$ cat config.mk
export PLATFORM = asap7
export DESIGN_NAME = rev_serial_alu_seq
export DESIGN_NICKNAME = d
export VERILOG_FILES = /design/src/rtl/rev_serial_alu_seq.sv
export SDC_FILE = /design/constraint.sdc
export NUM_CORES = 1
export LEC_CHECK = 0
export ABC_AREA = 1
export BUFFER_PORTS_ARGS = -buffer_cell BUFx2_ASAP7_75t_R
export CAP_MARGIN = 20
export CORE_MARGIN = 1.2
export CORE_UTILIZATION = 28
export CORNER = BC
export DETAILED_ROUTE_END_ITERATION = 12
export GPL_TIMING_DRIVEN = 1
export SYNTH_ARGS = -nofsm -noshare
export SYNTH_HDL_FRONTEND = slang
export SYNTH_SLANG_ARGS = --single-unit
export TNS_END_PERCENT = 10
$ cat constraint.sdc
# times in ps, capacitances in fF
create_clock -name clk -period 230 [get_ports clk]
set_clock_uncertainty 5 [all_clocks]
set_input_delay 0 -clock clk [delete_from_list [all_inputs] [get_ports clk]]
set_output_delay 0 -clock clk [all_outputs]
set_load 3 [all_outputs]
$ cat src/rtl/rev_serial_alu_seq.sv
// rtl/rev_serial_alu_seq.sv - bit-serial WIDTH-bit ALU sequencer around a reversible 1-bit slice
// Operands stream LSB-first through one slice per clock; result and flags are held until taken.
module rev_serial_alu_seq #(
    parameter int WIDTH = 16,
    parameter int CNT_W = 4
) (
    input  logic             clk,
    input  logic             rst_n,
    input  logic             in_valid,
    output logic             in_ready,
    input  logic [2:0]       op,
    input  logic [WIDTH-1:0] a,
    input  logic [WIDTH-1:0] b,
    output logic             out_valid,
    input  logic             out_ready,
    output logic [WIDTH-1:0] result,
    output logic             carry_out,
    output logic             overflow,
    output logic             zero
);

    typedef enum logic [1:0] {IDLE, RUN, DONE} state_t;

    localparam logic [2:0]       OP_SUB = 3'b001;
    localparam logic [CNT_W-1:0] LAST   = CNT_W'(WIDTH - 1);

    // Gate library, reduced to the outputs the slice consumes; pass-through lines are not kept.
    function automatic logic fey_q(input logic x, input logic y);
        return x ^ y;
    endfunction

    function automatic logic tof_r(input logic x, input logic y, input logic z);
        return (x & y) ^ z;
    endfunction

    function automatic logic fred_q(input logic c, input logic x, input logic y);
        return c ? y : x;
    endfunction

    // {s, r} of the double Peres gate: r = sum, s = carry when the fourth input is 0.
    function automatic logic [1:0] dpg_sr(input logic pa, input logic pb, input logic pc,
                                          input logic pd);
        return {((pa ^ pb) & pc) ^ (pa & pb) ^ pd, pa ^ pb ^ pc};
    endfunction

    state_t           state;
    logic [CNT_W-1:0] cnt;
    logic             carry_q;
    logic [WIDTH-1:0] a_sh;
    logic [WIDTH-1:0] b_sh;
    logic [2:0]       op_q;
    logic [WIDTH-1:0] res_sh;

    logic             a0;
    logic             b0;
    logic [1:0]       add_sr;
    logic             and_bit;
    logic             xor_bit;
    logic             or_bit;
    logic             m00;
    logic             m01;
    logic             m10;
    logic             m11;
    logic             m_lo;
    logic             m_hi;
    logic             slice_bit;
    logic             is_arith;
    logic [WIDTH-1:0] res_final;

    always_comb begin
        a0        = a_sh[0];
        b0        = fey_q(op_q == OP_SUB, b_sh[0]);
        add_sr    = dpg_sr(a0, b0, carry_q, 1'b0);
        and_bit   = tof_r(a0, b0, 1'b0);
        xor_bit   = fey_q(a0, b0);
        or_bit    = fey_q(and_bit, xor_bit);
        // Fredkin mux tree on op; NOR and NOT A share the OR/PASS paths and invert afterwards.
        m00       = add_sr[0];
        m01       = fred_q(op_q[0], and_bit, or_bit);
        m10       = fred_q(op_q[0], xor_bit, or_bit);
        m11       = a0;
        m_lo      = fred_q(op_q[1], m00, m01);
        m_hi      = fred_q(op_q[1], m10, m11);
        slice_bit = fey_q(op_q[2] & op_q[0], fred_q(op_q[2], m_lo, m_hi));
        is_arith  = ~op_q[2] & ~op_q[1];
        res_final = {slice_bit, res_sh[WIDTH-1:1]};
    end

    always_ff @(posedge clk or negedge rst_n) begin
        if (!rst_n) begin
            state     <= IDLE;
            cnt       <= '0;
            carry_q   <= 1'b0;
            a_sh      <= '0;
            b_sh      <= '0;
            op_q      <= '0;
            res_sh    <= '0;
            in_ready  <= 1'b1;
            out_valid <= 1'b0;
            result    <= '0;
            carry_out <= 1'b0;
            overflow  <= 1'b0;
            zero      <= 1'b0;
        end else begin
            case (state)
                IDLE: begin
                    if (in_valid) begin
                        a_sh     <= a;
                        b_sh     <= b;
                        op_q     <= op;
                        cnt      <= '0;
                        carry_q  <= (op == OP_SUB);
                        in_ready <= 1'b0;
                        state    <= RUN;
                    end
                end
                RUN: begin
                    a_sh    <= a_sh >> 1;
                    b_sh    <= b_sh >> 1;
                    res_sh  <= res_final;
                    carry_q <= add_sr[1];
                    cnt     <= cnt + CNT_W'(1);
                    if (cnt == LAST) begin
                        // carry_q here is the carry into the MSB slice.
                        result    <= res_final;
                        carry_out <= is_arith & add_sr[1];
                        overflow  <= is_arith & (carry_q ^ add_sr[1]);
                        zero      <= (res_final == '0);
                        out_valid <= 1'b1;
                        state     <= DONE;
                    end
                end
                DONE: begin
                    if (out_ready) begin
                        out_valid <= 1'b0;
                        in_ready  <= 1'b1;
                        state     <= IDLE;
                    end
                end
                default: begin
                    state     <= IDLE;
                    in_ready  <= 1'b1;
                    out_valid <= 1'b0;
                end
            endcase
        end
    end

endmodule

==> results.py <==
metrics = {
    "status": {
        "status": "finished, violations left",
        "violations": "hold timing",
    },
    "die": {
        "num_io_pins": 60,
        "rows": 52,
        "die_w_um": 16.65,
        "core_area_sq_um": 199.4,
        "dieArea_sq_um": 277.4,
        "start_util_pct": 28.53,
        "die_h_um": 16.65,
    },
    "clock_network": {
        "cts_resized": 0,
        "clock_latency_ps": 48,
        "path_clk_slew_ps": 18,
        "cts_tree": "done",
        "numClockSinks": 78,
        "clk_path_buf_depth": 2,
        "numCtsBuffers": 9,
        "cts-root-buf": "BUFx4",
        "h-tree-depth": 3,
    },
    "placed_design": {
        "routabilityCongestion": 0.5267,
        "numPortBuffers": 59,
        "post-dp-hpwl_um": 747.3,
        "dpl_worst_slack_ps": 3.079,
    },
    "routing": {
        "drt-initial-drc-count": 104,
        "wl_m2_um": 426,
        "vias": 4316,
        "antenna_left": 0,
        "m3_wirelength_um": 566,
        "wl_per_cell_um": 1.454,
        "dr_wl_m4_um": 74,
        "drtPass1Iterations": 3,
        "wl_um": 1121,
        "drc": 0,
        "viasPerCell": 5.598,
    },
    "timing": {
        "worst_slack_ps": 5.044,
        "setup_viol": 0,
        "maxSlewViolCount": 0,
        "finalHoldViolCount": 3,
        "period_needed_ps": 225.0,
        "worst_pin_slew_ps": 79.73,
        "setup_tns_ps": 0,
        "hold_ws_ps": -2.039,
        "max_slew_margin_pct": 75.08,
        "fmax_mhz": 4445,
        "fin_crit_sh_pct": 97.81,
    },
    "logic_synthesis": {
        "synth_cells": 398,
        "synth_seq_cells": 78,
        "yosysTopAreaCell": "DFFASRHQNx1",
        "synth.area.top_cells": "DFFASRHQNx1, AO21x1, NOR2x1",
        "yosysWarningCount": 1,
        "post_synth.cell_area_avg_sq_um": 0.1429,
        "netlist.area_leader.share_pct": 51.97,
        "ys_seq_area_share_pct": 51.97,
        "synth.distinct_cells": 31,
        "synthesis.area_sq_um": 56.89,
    },
    "layout": {
        "fill_cells": 972,
        "syn2layout_area_growth_pct": 36.78,
        "layout_commonest_cell": "BUFx2",
        "antenna_cells": 0,
        "drive_gt1_share_pct": 35.68,
        "multiInputGateArea_sq_um": 22.99,
        "fin_util_pct": 39.02,
        "final_nets": 702,
        "final_cell_mix": "BUFx2, NOR2x1, AO21x1, DFFASRHQNx1, TIEHIx1",
        "regArea_sq_um": 29.57,
    },
    "grt": {
        "grt_pass1_vias": 4306,
        "grt_max_degree": 39,
        "gr-usage-all-layers_pct": 5.138,
        "grt_pass1_wl_um": 1891,
        "grt-ovfl-total": 0,
    },
    "power_and_ir_drop": {
        "power_density_mw_per_mm2": 35870,
        "power_w": 0.002791,
        "p_leak_nw": 34.96,
        "ir_drop_v": 0.006364,
    },
    "setup_path": {
        "crit_chain": "NAND2x2 > NOR2x2 > XOR2x2 > FAx1 > AND3x1 > AOI21x1 > INVx2 > OAI21x1 > OAI21x1",
        "critPathKind": "flop to flop",
        "crit_slowest_cell": "DFFASRHQNx1",
        "cp_slowest_stage_delay_ps": 50,
        "cp_data_required_time_ps": 259,
        "worstSetupStartpointType": "flop",
        "crit_fanout": 2,
        "arrival_ps": 254,
        "crit_top_cell": "OAI21x1",
        "crit_path_end_kind": "flop",
    },
    "hold_path": {
        "worstHoldPathType": "input pin to async pin",
    },
    "job": {
        "maxCapViolCount": 0,
    },
}
[area by class of cell]
| class | count | share of cell area, % |
|---|---|---|
| clock buffers | 11 | 1.499 |
| tie cells | 78 | 4.384 |
| repair buffers | 198 | 19.26 |
| flip-flops and latches | 78 | 38.00 |
| clock inverters | 5 | 0.5246 |
| multi-input cells | 247 | 29.55 |
| inverters | 50 | 2.886 |
| well taps | 104 | 3.897 |
[synthesized netlist by cell type]
library cell	number
AO21x1	92
NOR2x1	92
DFFASRHQNx1	78
INVx1	47
NAND2x1	14
BUFx2	11
AND3x1	8
OA21x2	6
OAI21x1	6
BUFx4f	5
AOI21x1	4
BUFx3	4
AND2x2	3
AND4x1	3
AO32x1	3
NAND2x2	3
AO22x1	2
INVx2	2
NOR2x2	2
XOR2x2	2
AND2x4	1
AND3x2	1
AOI22x1	1
BUFx6f	1
BUFx8	1
FAx1	1
INVx3	1
OA211x2	1
OR3x4	1
OR4x1	1
TIEHIx1	1
[worst max-delay path, delay by kind of cell, from the launching register on]
family | cells | cell delay, ps
flip-flops | 1 | 50
AND/OR/NAND/NOR | 3 | 50
adder cells (fa/ha/maj) | 1 | 36
AO/OA/AOI/OAI | 3 | 32
XOR/XNOR | 1 | 31
buffers and inverters | 1 | 7
[routing by layer]
layer	part of all wire, %	track usage, %
M7	0	0
M6	0	0
M5	4.7	2.246
M4	6.6	1.509
M3	50	10.51
M2	38	10.83
[sequential cells by signal (all words and copies together), names as in the netlist]
register / cells
carry_q: 1
res_sh: 15
result: 16
op_q: 3
overflow: 1
b_sh: 16
zero: 1
a_sh: 16
carry_out: 1
state: 2
cnt: 4
in_ready: 1
out_valid: 1
[power breakdown]
part | internal, W | switching [W] | leakage (nW)
Clock | 0.000131 | 0.000190 | 1.17
Sequential | 0.000819 | 0.000198 | 8.76
Combinational | 0.000751 | 0.000701 | 25.0
[cells by family after synthesis]
group	after synthesis	share of synthesized area [%]
flip-flops	78	51.97
XOR/XNOR	2	0.5638
AO/OA/AOI/OAI	115	18.81
AND/OR/NAND/NOR	129	20.66
buffers and inverters	72	7.560
other	1	0.07688
adder cells (fa/ha/maj)	1	0.3588
[path summary, 6_finish.rpt]
kind / startpoint / end / slack, ps / depth (start not counted)
max reg2reg: op_q[1]$_DFFE_PN0P_ / zero$_DFFE_PN0P_ / 5 / 9
min in group clk: out_ready / state[1]$_DFFE_PN0P_ / 4 / 6
max in group asynchronous: rst_n / in_ready$_DFFE_PN1P_ / 167 / 5
max: op_q[1]$_DFFE_PN0P_ / zero$_DFFE_PN0P_ / 5 / 9
min reg2reg: out_valid$_DFFE_PN0P_ / out_valid$_DFFE_PN0P_ / 33 / 1
min: rst_n / res_sh[3]$_DFFE_PN0P_ / -2 / 5
[through the flow]
stage	instance area [sq um]	cells
CTS	77.49	768
finish	77.81	771
global placement	67.10	631
floorplan	60.26	475
detailed placement	67.10	631
global route	77.81	771
[what timing repair did]
item                                    in CTS  in global routing
hold buffers                               121                  0
endpoints found under the setup margin       0                  2
setup buffers                                0                  3
hold endpoints to repair                    64                  0
Power figures use the tool's default switching activity.
